## src/rtl/col_match_acc.sv

```systemverilog
// col_match_acc: after a bitmap load, requests the bitmap's columns one at a time,
// XNORs each against the matching template column from a 1-cycle ROM, accumulates
// the matching-bit count into a score and flags a symbol match above a threshold.
`timescale 1ns / 1ps
module col_match_acc #(
    parameter int unsigned COLW   = 64,
    parameter int unsigned NCOLS  = 24,
    parameter int unsigned ACCW   = 11,
    parameter int unsigned THRESH = 1400,
    parameter int unsigned TMO    = 15
) (
    input  logic            clk,
    input  logic            rst_n,
    input  logic            start,
    output logic            nextcol,
    input  logic            colready,
    input  logic [COLW-1:0] columnin,
    input  logic            finalcolumn,
    output logic [4:0]      tmpl_addr,
    input  logic [COLW-1:0] tmpl_data,
    output logic            busy,
    output logic            done,
    output logic [ACCW-1:0] score,
    output logic            match,
    output logic            err
);

    localparam int unsigned PCW = $clog2(COLW + 1);
    localparam int unsigned TW  = $clog2(TMO + 1);

    localparam logic [4:0] LastCol = 5'(NCOLS - 1);

    localparam logic [2:0] StIdle = 3'd0;
    localparam logic [2:0] StReq  = 3'd1;
    localparam logic [2:0] StWait = 3'd2;
    localparam logic [2:0] StAcc  = 3'd3;
    localparam logic [2:0] StDone = 3'd4;

    logic [2:0]      state_q, state_d;
    logic [4:0]      col_idx_q, col_idx_d;
    logic [ACCW-1:0] acc_q, acc_d;
    logic [TW-1:0]   timer_q, timer_d;
    logic [COLW-1:0] col_q, col_d;
    logic [ACCW-1:0] score_q, score_d;
    logic            match_q, match_d;
    logic            err_q, err_d;

    logic [COLW-1:0] same_bits;
    logic [PCW-1:0]  pop;

    // Count of bit positions where the captured column agrees with the template.
    always_comb begin
        same_bits = ~(col_q ^ tmpl_data);
        pop       = '0;
        for (int i = 0; i < COLW; i++) begin
            pop = pop + PCW'(same_bits[i]);
        end
    end

    // Next-state logic; a start pulse overrides whatever the current state decided.
    always_comb begin
        state_d   = state_q;
        col_idx_d = col_idx_q;
        acc_d     = acc_q;
        timer_d   = timer_q;
        col_d     = col_q;
        score_d   = score_q;
        match_d   = match_q;
        err_d     = err_q;
        case (state_q)
            StIdle: ;
            StReq: begin
                timer_d = '0;
                state_d = StWait;
            end
            StWait: begin
                if (colready) begin
                    col_d   = columnin;
                    state_d = StAcc;
                end else if (timer_q == TW'(TMO - 1)) begin
                    // This is the TMO-th WAIT cycle with no column: give up
                    err_d   = 1'b1;
                    state_d = StDone;
                end else begin
                    timer_d = timer_q + TW'(1);
                end
            end
            StAcc: begin
                acc_d = acc_q + ACCW'(pop);
                if (col_idx_q == 5'd0) begin
                    state_d = StDone;
                end else if (finalcolumn) begin
                    // Bitmap ran out before the template did
                    err_d   = 1'b1;
                    state_d = StDone;
                end else begin
                    col_idx_d = col_idx_q - 5'd1;
                    state_d   = StReq;
                end
            end
            StDone: begin
                score_d = acc_q;
                match_d = (acc_q >= ACCW'(THRESH)) && !err_q;
                state_d = StIdle;
            end
            default: state_d = StIdle;
        endcase
        if (start) begin
            state_d   = StReq;
            acc_d     = '0;
            col_idx_d = LastCol;
            err_d     = 1'b0;
        end
    end

    // State registers with synchronous active-low reset.
    always_ff @(posedge clk) begin
        if (!rst_n) begin
            state_q   <= StIdle;
            col_idx_q <= LastCol;
            acc_q     <= '0;
            timer_q   <= '0;
            col_q     <= '0;
            score_q   <= '0;
            match_q   <= 1'b0;
            err_q     <= 1'b0;
        end else begin
            state_q   <= state_d;
            col_idx_q <= col_idx_d;
            acc_q     <= acc_d;
            timer_q   <= timer_d;
            col_q     <= col_d;
            score_q   <= score_d;
            match_q   <= match_d;
            err_q     <= err_d;
        end
    end

    // Outputs decoded from state and held registers.
    always_comb begin
        nextcol   = (state_q == StReq);
        busy      = (state_q == StReq) || (state_q == StWait) || (state_q == StAcc);
        done      = (state_q == StDone);
        tmpl_addr = col_idx_q;
        score     = score_q;
        match     = match_q;
        err       = err_q;
    end

endmodule
```

## config.mk

```make
export PLATFORM = asap7
export DESIGN_NAME = col_match_acc
export DESIGN_NICKNAME = d
export VERILOG_FILES = /design/src/rtl/col_match_acc.sv
export SDC_FILE = /design/constraint.sdc
export NUM_CORES = 1
export LEC_CHECK = 0
export BUFFER_PORTS_ARGS = -buffer_cell BUFx2_ASAP7_75t_R
export CAP_MARGIN = 20
export CORE_MARGIN = 3
export CORE_UTILIZATION = 51
export CORNER = BC
export DETAILED_ROUTE_END_ITERATION = 10
export PLACE_DENSITY = 0.84
export SKIP_CTS_REPAIR_TIMING = 1
export SKIP_LAST_GASP = 1
export SYNTH_ARGS = -nofsm -noshare
export SYNTH_HDL_FRONTEND = slang
export SYNTH_SLANG_ARGS = --single-unit
```

## constraint.sdc

```tcl
# times in ps, capacitances in fF
create_clock -name clk -period 680 [get_ports clk]
set_input_delay 68 -clock clk [delete_from_list [all_inputs] [get_ports clk]]
set_output_delay 68 -clock clk [all_outputs]
set_load 0.5 [all_outputs]
```

==> flow_metrics.env, run 1 <==
export IMPL_outcome="finished, final reports clean"
export IMPL_cp_required_ps=721
export IMPL_via_per_inst=6.66
export IMPL_synth_most_common_cell="INVx1"
export IMPL_pre_cts_slack_ps=-32.1
export IMPL_io_buffers=153
export IMPL_hold_depth=2
export IMPL_synthArstFlopShare_pct=0
export IMPL_synthFlopType="DFFHQNx1"
export IMPL_synth_seq_cells=100
export IMPL_cts_root_buf="BUFx4"
export IMPL_clk_path_buf_depth=2
export IMPL_syn_area_sq_um=97.4
export IMPL_clk_pin_slew_ps=24
export IMPL_rows=50
export IMPL_synth_top_cell_by_area="DFFHQNx1"
export IMPL_period_needed_ps=660
export IMPL_hold_viol=0
export IMPL_grt_pass1_wl_um=3250
export IMPL_worst_r2r_setup_slack_ps=20
export IMPL_syn2layout_area_growth_pct=14.6
export IMPL_netlist_area_leader_share_pct=29.9
export IMPL_dpl_cell_area_sq_um=109
export IMPL_start_kind="flip-flop"
export IMPL_ios=154
export IMPL_slew_headroom_pct=21.5
export IMPL_synthCells=726
export IMPL_drtIter0Drc=168
export IMPL_slew_viol_final=0
export IMPL_cts_max_level=3
export IMPL_finalSetupTns_ps=0
export IMPL_cts_made_buffers=9
export IMPL_wl_um=2110
export IMPL_first_pass_iters=4
export IMPL_r2r_start="col_q[8]$_SDFFE_PN0P_"
export IMPL_final_util_pct=60.0
export IMPL_worstPathArrival_ps=700
export IMPL_setup_ws_ps=20.4
export IMPL_fmax_ghz=1.52
export IMPL_path_max_fanout=2
export IMPL_r2r_cells=26
export IMPL_grt_max_degree=85
export IMPL_place_congestion=0.540
export IMPL_clock_skew_ps=4.23
export IMPL_tightest_slew_ps=251
export IMPL_yosys_warnings=1
export IMPL_num_vias=6445
export IMPL_setup_viol=0
export IMPL_start_util_pct=52.4
export IMPL_antennaDiodeCount=0
export IMPL_layout_worst_path_cycle_share_pct=97.0
export IMPL_grt_overflow=0
export IMPL_synth_nets=915
export IMPL_drive_gt1_share_pct=47.5
export IMPL_insertion_delay_ps=50
export IMPL_whs_endpoint="col_q[38]$_SDFFE_PN0P_"
export IMPL_cts_sinks=100
export IMPL_cts_tree="done"
export IMPL_wire_per_inst_um=2.18
export IMPL_die_width_um=19.8
export IMPL_synth_distinct_cells=39
export IMPL_antenna_left=0
export IMPL_synthTopCellsByArea="DFFHQNx1, FAx1, OA211x2"
export IMPL_final_cell_area_sq_um=112
export IMPL_hp_class="in -> reg"
export IMPL_cap_viol_max_count=0
export IMPL_worstReg2RegEnd="acc_q[8]$_SDFFE_PP0P_"
export IMPL_dp_hpwl_um=1750
export IMPL_syn_avg_cell_area_sq_um=0.134
export IMPL_fp_dieH_um=19.8
export IMPL_ys_seq_area_share_pct=29.9
export IMPL_hp_start="columnin[38]"
export IMPL_drc=0
export IMPL_endpoint_kind="flip-flop"
export IMPL_critical_path_class="reg -> reg"
export IMPL_core_sq_um=186
export IMPL_synthTopCellsByCount="INVx1, DFFHQNx1, NAND2x1"
export IMPL_grt_pass1_vias=6332
export IMPL_nNetsFinal=1052
export IMPL_dieArea_sq_um=393
export IMPL_grtUsageTotal_pct=6.51
export IMPL_rsz0062_at_grt="true"
## registers in the layout, summed over array words and instances, names as in the netlist
name	cells
match	1
acc_q	11
col_q	64
tmpl_addr	5
score	11
timer_q	4
err	1
state_q	3
## cells in the final DEF (no fill, tap or decap), drive strengths merged
cell     instances
BUF            178
INV            122
DFFHQN         100
NAND2           91
OA211           83
XOR2            58
FA              56
XNOR2           34
OR3             18
AND2            16
OA21            13
OR2             11
AND3            11
AO21            11
NOR2            10
AND4             6
AOI211           6
MAJ              6
OR4              5
OAI21            5
AO22             4
AOI21            3
AO221            3
NOR3             2
OA221            2
OR5              2
AO211            2
AOI22            2
OA31             1
OA22             1
OAI22            1
OA222            1
AND5             1
AO31             1
AOI221           1
CKINVDC          1
## critical path, stage by stage (launching register included)
cell and delay (ps):
DFFHQNx1 46, XNOR2x2 29, FAx1 50, FAx1 52, INVx1 16, FAx1 33, INVx1 15, FAx1 32
INVx1 14, FAx1 30, INVx1 14, FAx1 31, INVx1 15, FAx1 30, INVx1 12, FAx1 37
INVx1 13, FAx1 19, INVx1 15, FAx1 18, MAJx2 24, MAJx2 21, MAJx2 21, INVx2 7
AO221x1 21, AO21x1 14, AO221x1 21
## area by class of cell
cell class / instances / area [sq um]
sequential: 100 / 29.2
clock inverter: 3 / 0.496
timing repair buffer: 165 / 12.2
fill: 956 / 74.3
multi-input combinational: 467 / 59.9
tap: 100 / 2.92
clock buffer: 13 / 1.66
inverter: 120 / 5.26
## cell families after synthesis
logic type | after synthesis | synth area share [%]
compound gates | 140 | 17.8
xor+xnor | 92 | 15.2
fa+ha+maj | 62 | 12.5
buf+inv | 159 | 8.61
flops | 100 | 29.9
simple gates | 173 | 15.9
## worst max path at each step
stage	from	slack (ps)	end
after floorplan	tmpl_data[40]	17	acc_q[8]$_SDFFE_PP0P_
after global placement	tmpl_data[4]	-18	acc_q[8]$_SDFFE_PP0P_
after detailed placement	tmpl_data[4]	-32	acc_q[8]$_SDFFE_PP0P_
after CTS	col_q[4]$_SDFFE_PN0P_	4	acc_q[8]$_SDFFE_PP0P_
after global routing	col_q[40]$_SDFFE_PN0P_	-7	acc_q[8]$_SDFFE_PP0P_
final	col_q[8]$_SDFFE_PN0P_	20	acc_q[8]$_SDFFE_PP0P_
## per-layer routing
metal | up-vias | routed length (um) | track usage (%)
M4 | 87 | 365 | 5.38
M3 | 360 | 890 | 11.2
M2 | 3492 | 664 | 12.1
M7 | - | 0 | 0
M5 | 0 | 191 | 3.74
M6 | 0 | 0 | 0
M1 | 2506 | - | -
## metrics by stage
stage / instances / hold WS [ps]
detailed placement: 947 / 44.5
finish: 968 / 35.3
CTS: 963 / 33.2
global route: 968 / 31.8
global placement: 947 / 44.5
floorplan: 726 / 42.0
Power of run 1 is left out: the tool's default activity adds up to more than one toggle a clock period on the data nets, which glitch-free logic cannot reach.
==> run 2, diff against run 1 <==
--- a/config.mk
+++ b/config.mk
@@ -7,11 +7,12 @@
 export LEC_CHECK = 0
 export BUFFER_PORTS_ARGS = -buffer_cell BUFx2_ASAP7_75t_R
 export CAP_MARGIN = 20
-export CORE_MARGIN = 3
+export CORE_ASPECT_RATIO = 0.8
 export CORE_UTILIZATION = 51
 export CORNER = BC
 export DETAILED_ROUTE_END_ITERATION = 10
 export PLACE_DENSITY = 0.84
+export RECOVER_POWER = 100
 export SKIP_CTS_REPAIR_TIMING = 1
 export SKIP_LAST_GASP = 1
 export SYNTH_ARGS = -nofsm -noshare
==> run 2 against run 1 <==
Effect of this change: the run now ends with max-capacitance violations, max-slew violations unresolved; wire length down 10%; first-iteration DRC count up 29%; cell area down 0.12%; clock skew up 0.53 ps; critical path type unchanged.
==> flow_metrics.env, run 2 (same netlist as run 1, synthesis figures left out) <==
export IMPL_cts_sinks=100
export IMPL_grt_pass1_wl_um=3040
export IMPL_clock_skew_ps=4.76
export IMPL_start_kind="flip-flop"
export IMPL_dp_hpwl_um=1530
export IMPL_wl_um=1900
export IMPL_syn2layout_area_growth_pct=14.5
export IMPL_num_fill_cells=919
export IMPL_cap_viol_max_count=1
export IMPL_outcome="finished with violations"
export IMPL_core_sq_um=187
export IMPL_setup_viol=0
export IMPL_place_congestion=0.559
export IMPL_violations="max-capacitance violations, max-slew violations"
export IMPL_path_max_fanout=2
export IMPL_layout_cells_most_common="BUFx2"
export IMPL_grtUsageTotal_pct=9.38
export IMPL_grt_overflow=0
export IMPL_r2r_start="col_q[42]$_SDFFE_PN0P_"
export IMPL_hp_class="in -> reg"
export IMPL_top_layer_used="M5"
export IMPL_slew_headroom_pct=-153
export IMPL_wire_per_inst_um=1.98
export IMPL_hold_viol=0
export IMPL_io_buffers=153
export IMPL_critical_path_class="reg -> reg"
export IMPL_period_needed_ps=659
export IMPL_placed_cells=938
export IMPL_num_vias=6598
export IMPL_drc=0
export IMPL_first_pass_iters=3
export IMPL_hp_start="columnin[46]"
export IMPL_seqCellArea_sq_um=29.2
export IMPL_regMostFlops="col_q"
export IMPL_largest_reg_flops=64
export IMPL_drive_gt1_share_pct=47.4
export IMPL_rows=45
export IMPL_fmax_ghz=1.52
export IMPL_layout_worst_path_cycle_share_pct=96.9
export IMPL_cts_made_buffers=9
export IMPL_cts_root_buf="BUFx4"
export IMPL_tightest_slew_ps=810
export IMPL_dieArea_sq_um=251
export IMPL_fp_dieH_um=14.4
export IMPL_cts_max_level=3
export IMPL_multiInputGateArea_sq_um=59.8
export IMPL_start_util_pct=52.1
export IMPL_nNetsFinal=1054
export IMPL_clk_pin_slew_ps=25
export IMPL_endpoint_kind="flip-flop"
export IMPL_antenna_left=0
export IMPL_slew_viol_final=130
export IMPL_drtIter0Drc=216
export IMPL_ios=154
export IMPL_clk_path_buf_depth=2
export IMPL_antennaDiodeCount=0
export IMPL_grt_max_degree=130
export IMPL_worstPathArrival_ps=701
export IMPL_dr_wl_m3_um=853
export IMPL_insertion_delay_ps=52
export IMPL_wl_m4_um=235
export IMPL_grt_pass1_vias=6436
export IMPL_crit_path_start="col_q[42]$_SDFFE_PN0P_"
export IMPL_m2_length_um=709
export IMPL_cts_tree="done"
export IMPL_finalNonFillerCells=959
export IMPL_via_per_inst=6.88
export IMPL_die_width_um=17.4
export IMPL_rsz0062_at_grt="true"
export IMPL_final_cell_mix="BUFx2, INVx1, DFFHQNx1"
export IMPL_cp_required_ps=722
-- run 2: path summary, 6_finish.rpt --
| path | to | slack, ps | cells past startpoint |
|---|---|---|---|
| worst max-delay path | acc_q[8]$_SDFFE_PP0P_ | 21 | 26 |
| worst min-delay path | col_q[46]$_SDFFE_PN0P_ | 34 | 2 |
| worst max register to register | acc_q[8]$_SDFFE_PP0P_ | 21 | 26 |
| worst min register to register | acc_q[9]$_SDFFE_PP0P_ | 45 | 1 |
-- run 2: routing by layer --
layer  global-route usage (%)  up-vias
M7                          0        -
M5                       3.68        0
M1                          -     2509
M2                       21.3     3568
M6                          0        0
M4                       4.73      107
M3                       16.7      414
-- run 2: layout make-up --
type | instances | area share, %
clock inverters | 3 | 0.445
well taps | 90 | 2.36
inverters | 120 | 4.72
repair buffers | 167 | 11.1
clock buffers | 12 | 1.53
flip-flops and latches | 100 | 26.2
multi-input cells | 467 | 53.7
-- run 2: stage by stage --
step           TNS [ps]  instance area [sq um]  setup WS, ps  util [%]  hold WS (ps)
6_report              0                    111          21.1      59.6          33.7
5_1_grt           -35.4                    111         -13.6      59.6          31.4
4_1_cts               0                    111          4.73      59.3          32.4
3_5_place_dp       -109                    109         -33.1      58.2          44.5
3_3_place_gp      -37.2                    109         -14.6      58.2          44.2
2_1_floorplan         0                   97.4          17.2         -          42.0
-- run 2: worst max-delay path, cell delays in order (launching register included) --
cell	delay (ps)
DFFHQNx1	44
XNOR2x2	29
FAx1	44
FAx1	55
INVx1	14
FAx1	30
INVx1	14
FAx1	34
INVx1	14
FAx1	32
INVx1	15
FAx1	31
INVx1	14
FAx1	29
INVx1	12
FAx1	39
INVx1	13
FAx1	20
INVx1	16
FAx1	18
MAJx2	25
MAJx2	22
MAJx2	21
INVx2	7
AO221x1	21
AO21x1	14
AO221x1	20
Power of run 2 is left out for the same reason.
==> run 3, diff against run 2 <==
==> constraint.sdc (replaced) <==
# times in ps, capacitances in fF
create_clock -name clk -period 680 [get_ports clk]
set_input_delay 170 -clock clk [delete_from_list [all_inputs] [get_ports clk]]
set_output_delay 170 -clock clk [all_outputs]
set_load 0.5 [all_outputs]
==> run 3 against run 2 <==
Effect of this change: the run ends with max-capacitance violations, max-slew violations, negative setup slack unresolved; clock-buffer cell count unchanged; final cell count is 0.83% higher; utilization up 0.62 points; critical path depth grew 2; via count is 0.95% lower; fmax fell by 9.9%; global-route usage fell by 0.080 points; clock skew increased by 0.12 ps; sequential share of layout area shrank 0.27 points; non-clock buffer count rose by 9.
==> flow_metrics.env, run 3 (same netlist as run 1, synthesis figures left out) <==
export IMPL_outcome="finished with violations"
export IMPL_violations="max-capacitance violations, max-slew violations, negative setup slack"
export IMPL_wl_um=1880
export IMPL_grt_max_degree=108
export IMPL_seqCellArea_sq_um=29.2
export IMPL_first_pass_iters=4
export IMPL_antenna_left=0
export IMPL_cap_viol_max_count=1
export IMPL_syn2layout_area_growth_pct=15.6
export IMPL_layout_worst_path_cycle_share_pct=108
export IMPL_hold_viol=0
export IMPL_core_sq_um=187
export IMPL_drtIter0Drc=189
export IMPL_setup_ws_ps=-51.3
export IMPL_worstPathArrival_ps=772
export IMPL_dieArea_sq_um=251
export IMPL_cts_max_level=3
export IMPL_layout_cells_most_common="BUFx2"
export IMPL_period_needed_ps=731
export IMPL_final_cell_area_sq_um=113
export IMPL_m2_length_um=675
export IMPL_wire_per_inst_um=1.94
export IMPL_drc=0
export IMPL_fp_dieH_um=14.4
export IMPL_place_congestion=0.561
export IMPL_r2r_start="col_q[0]$_SDFFE_PN0P_"
export IMPL_tightest_slew_ps=712
export IMPL_drive_gt1_share_pct=47.9
export IMPL_grt_pass1_wl_um=3020
export IMPL_cts_root_buf="BUFx4"
export IMPL_cts_sinks=100
export IMPL_cts_tree="done"
export IMPL_multiInputGateArea_sq_um=59.8
export IMPL_hp_start="acc_q[9]$_SDFFE_PP0P_"
export IMPL_rsz0062_at_grt="true"
export IMPL_dp_hpwl_um=1530
export IMPL_path_max_fanout=2
export IMPL_dpl_cell_area_sq_um=110
export IMPL_worst_r2r_setup_slack_ps=26
export IMPL_antennaDiodeCount=0
export IMPL_num_fill_cells=905
export IMPL_wl_m4_um=250
export IMPL_critical_path_class="in -> reg"
export IMPL_nNetsFinal=1063
export IMPL_largest_reg_flops=64
export IMPL_final_cell_mix="BUFx2, INVx1, DFFHQNx1"
export IMPL_num_vias=6535
export IMPL_clk_path_buf_depth=2
export IMPL_dr_wl_m3_um=860
export IMPL_regMostFlops="col_q"
export IMPL_ios=154
export IMPL_slew_headroom_pct=-122
export IMPL_clock_skew_ps=4.88
export IMPL_slew_viol_final=108
export IMPL_fmax_ghz=1.37
export IMPL_die_width_um=17.4
export IMPL_grtUsageTotal_pct=9.30
export IMPL_crit_path_start="tmpl_data[0]"
export IMPL_start_util_pct=52.1
export IMPL_insertion_delay_ps=51
export IMPL_clk_pin_slew_ps=22
export IMPL_via_per_inst=6.76
export IMPL_io_buffers=153
export IMPL_grt_overflow=0
export IMPL_cp_required_ps=721
export IMPL_setup_viol=8
export IMPL_start_kind="input pin"
export IMPL_grt_pass1_vias=6460
export IMPL_rows=45
export IMPL_endpoint_kind="flip-flop"
export IMPL_cts_made_buffers=9
export IMPL_hp_class="reg -> reg"
-- run 3: worst paths after layout --
check                           to  depth (start not counted)
max          acc_q[8]$_SDFFE_PP0P_                         28
min          acc_q[9]$_SDFFE_PP0P_                          1
max reg2reg  acc_q[8]$_SDFFE_PP0P_                         27
min reg2reg  acc_q[9]$_SDFFE_PP0P_                          1
-- run 3: cell type report --
type                            count  share of cell area, %
Multi-Input combinational cell    467                   53.1
Sequential cell                   100                   25.9
Timing Repair Buffer              176                   11.8
Inverter                          120                   4.67
Tap cell                           90                   2.33
Clock buffer                       12                   1.80
Clock inverter                      2                  0.388
-- run 3: critical path, stage by stage --
cell,delay [ps]
BUFx6f,9
XOR2x2,25
FAx1,41
INVx1,16
FAx1,42
INVx1,15
FAx1,31
INVx1,14
FAx1,31
INVx1,14
FAx1,30
INVx1,14
FAx1,31
INVx1,14
FAx1,28
INVx1,13
FAx1,38
INVx1,14
FAx1,20
INVx1,14
FAx1,18
MAJx2,25
MAJx2,22
MAJx2,20
INVx2,7
AO221x1,21
AO21x1,14
AO221x1,20
-- run 3: layer usage --
| metal | track usage [%] | up-vias | share of wire [%] |
|---|---|---|---|
| M4 | 5.17 | 100 | 13 |
| M7 | 0 | - | 0 |
| M5 | 2.94 | 0 | 4.8 |
| M1 | - | 2527 | - |
| M6 | 0 | 0 | 0 |
| M3 | 17.0 | 425 | 46 |
| M2 | 20.8 | 3483 | 36 |
-- run 3: stage by stage --
stage | instances | TNS, ps | hold slack [ps] | worst slack (ps) | utilization [%]
global placement | 953 | -810 | 45.2 | -111 | 58.9
floorplan | 726 | -375 | 42.0 | -71.5 | -
detailed placement | 953 | -955 | 45.2 | -126 | 58.9
finish | 967 | -255 | 46.4 | -51.3 | 60.2
CTS | 967 | -384 | 45.8 | -69.3 | 60.2
global route | 967 | -455 | 47.1 | -79.0 | 60.2
Power of run 3 is left out for the same reason.
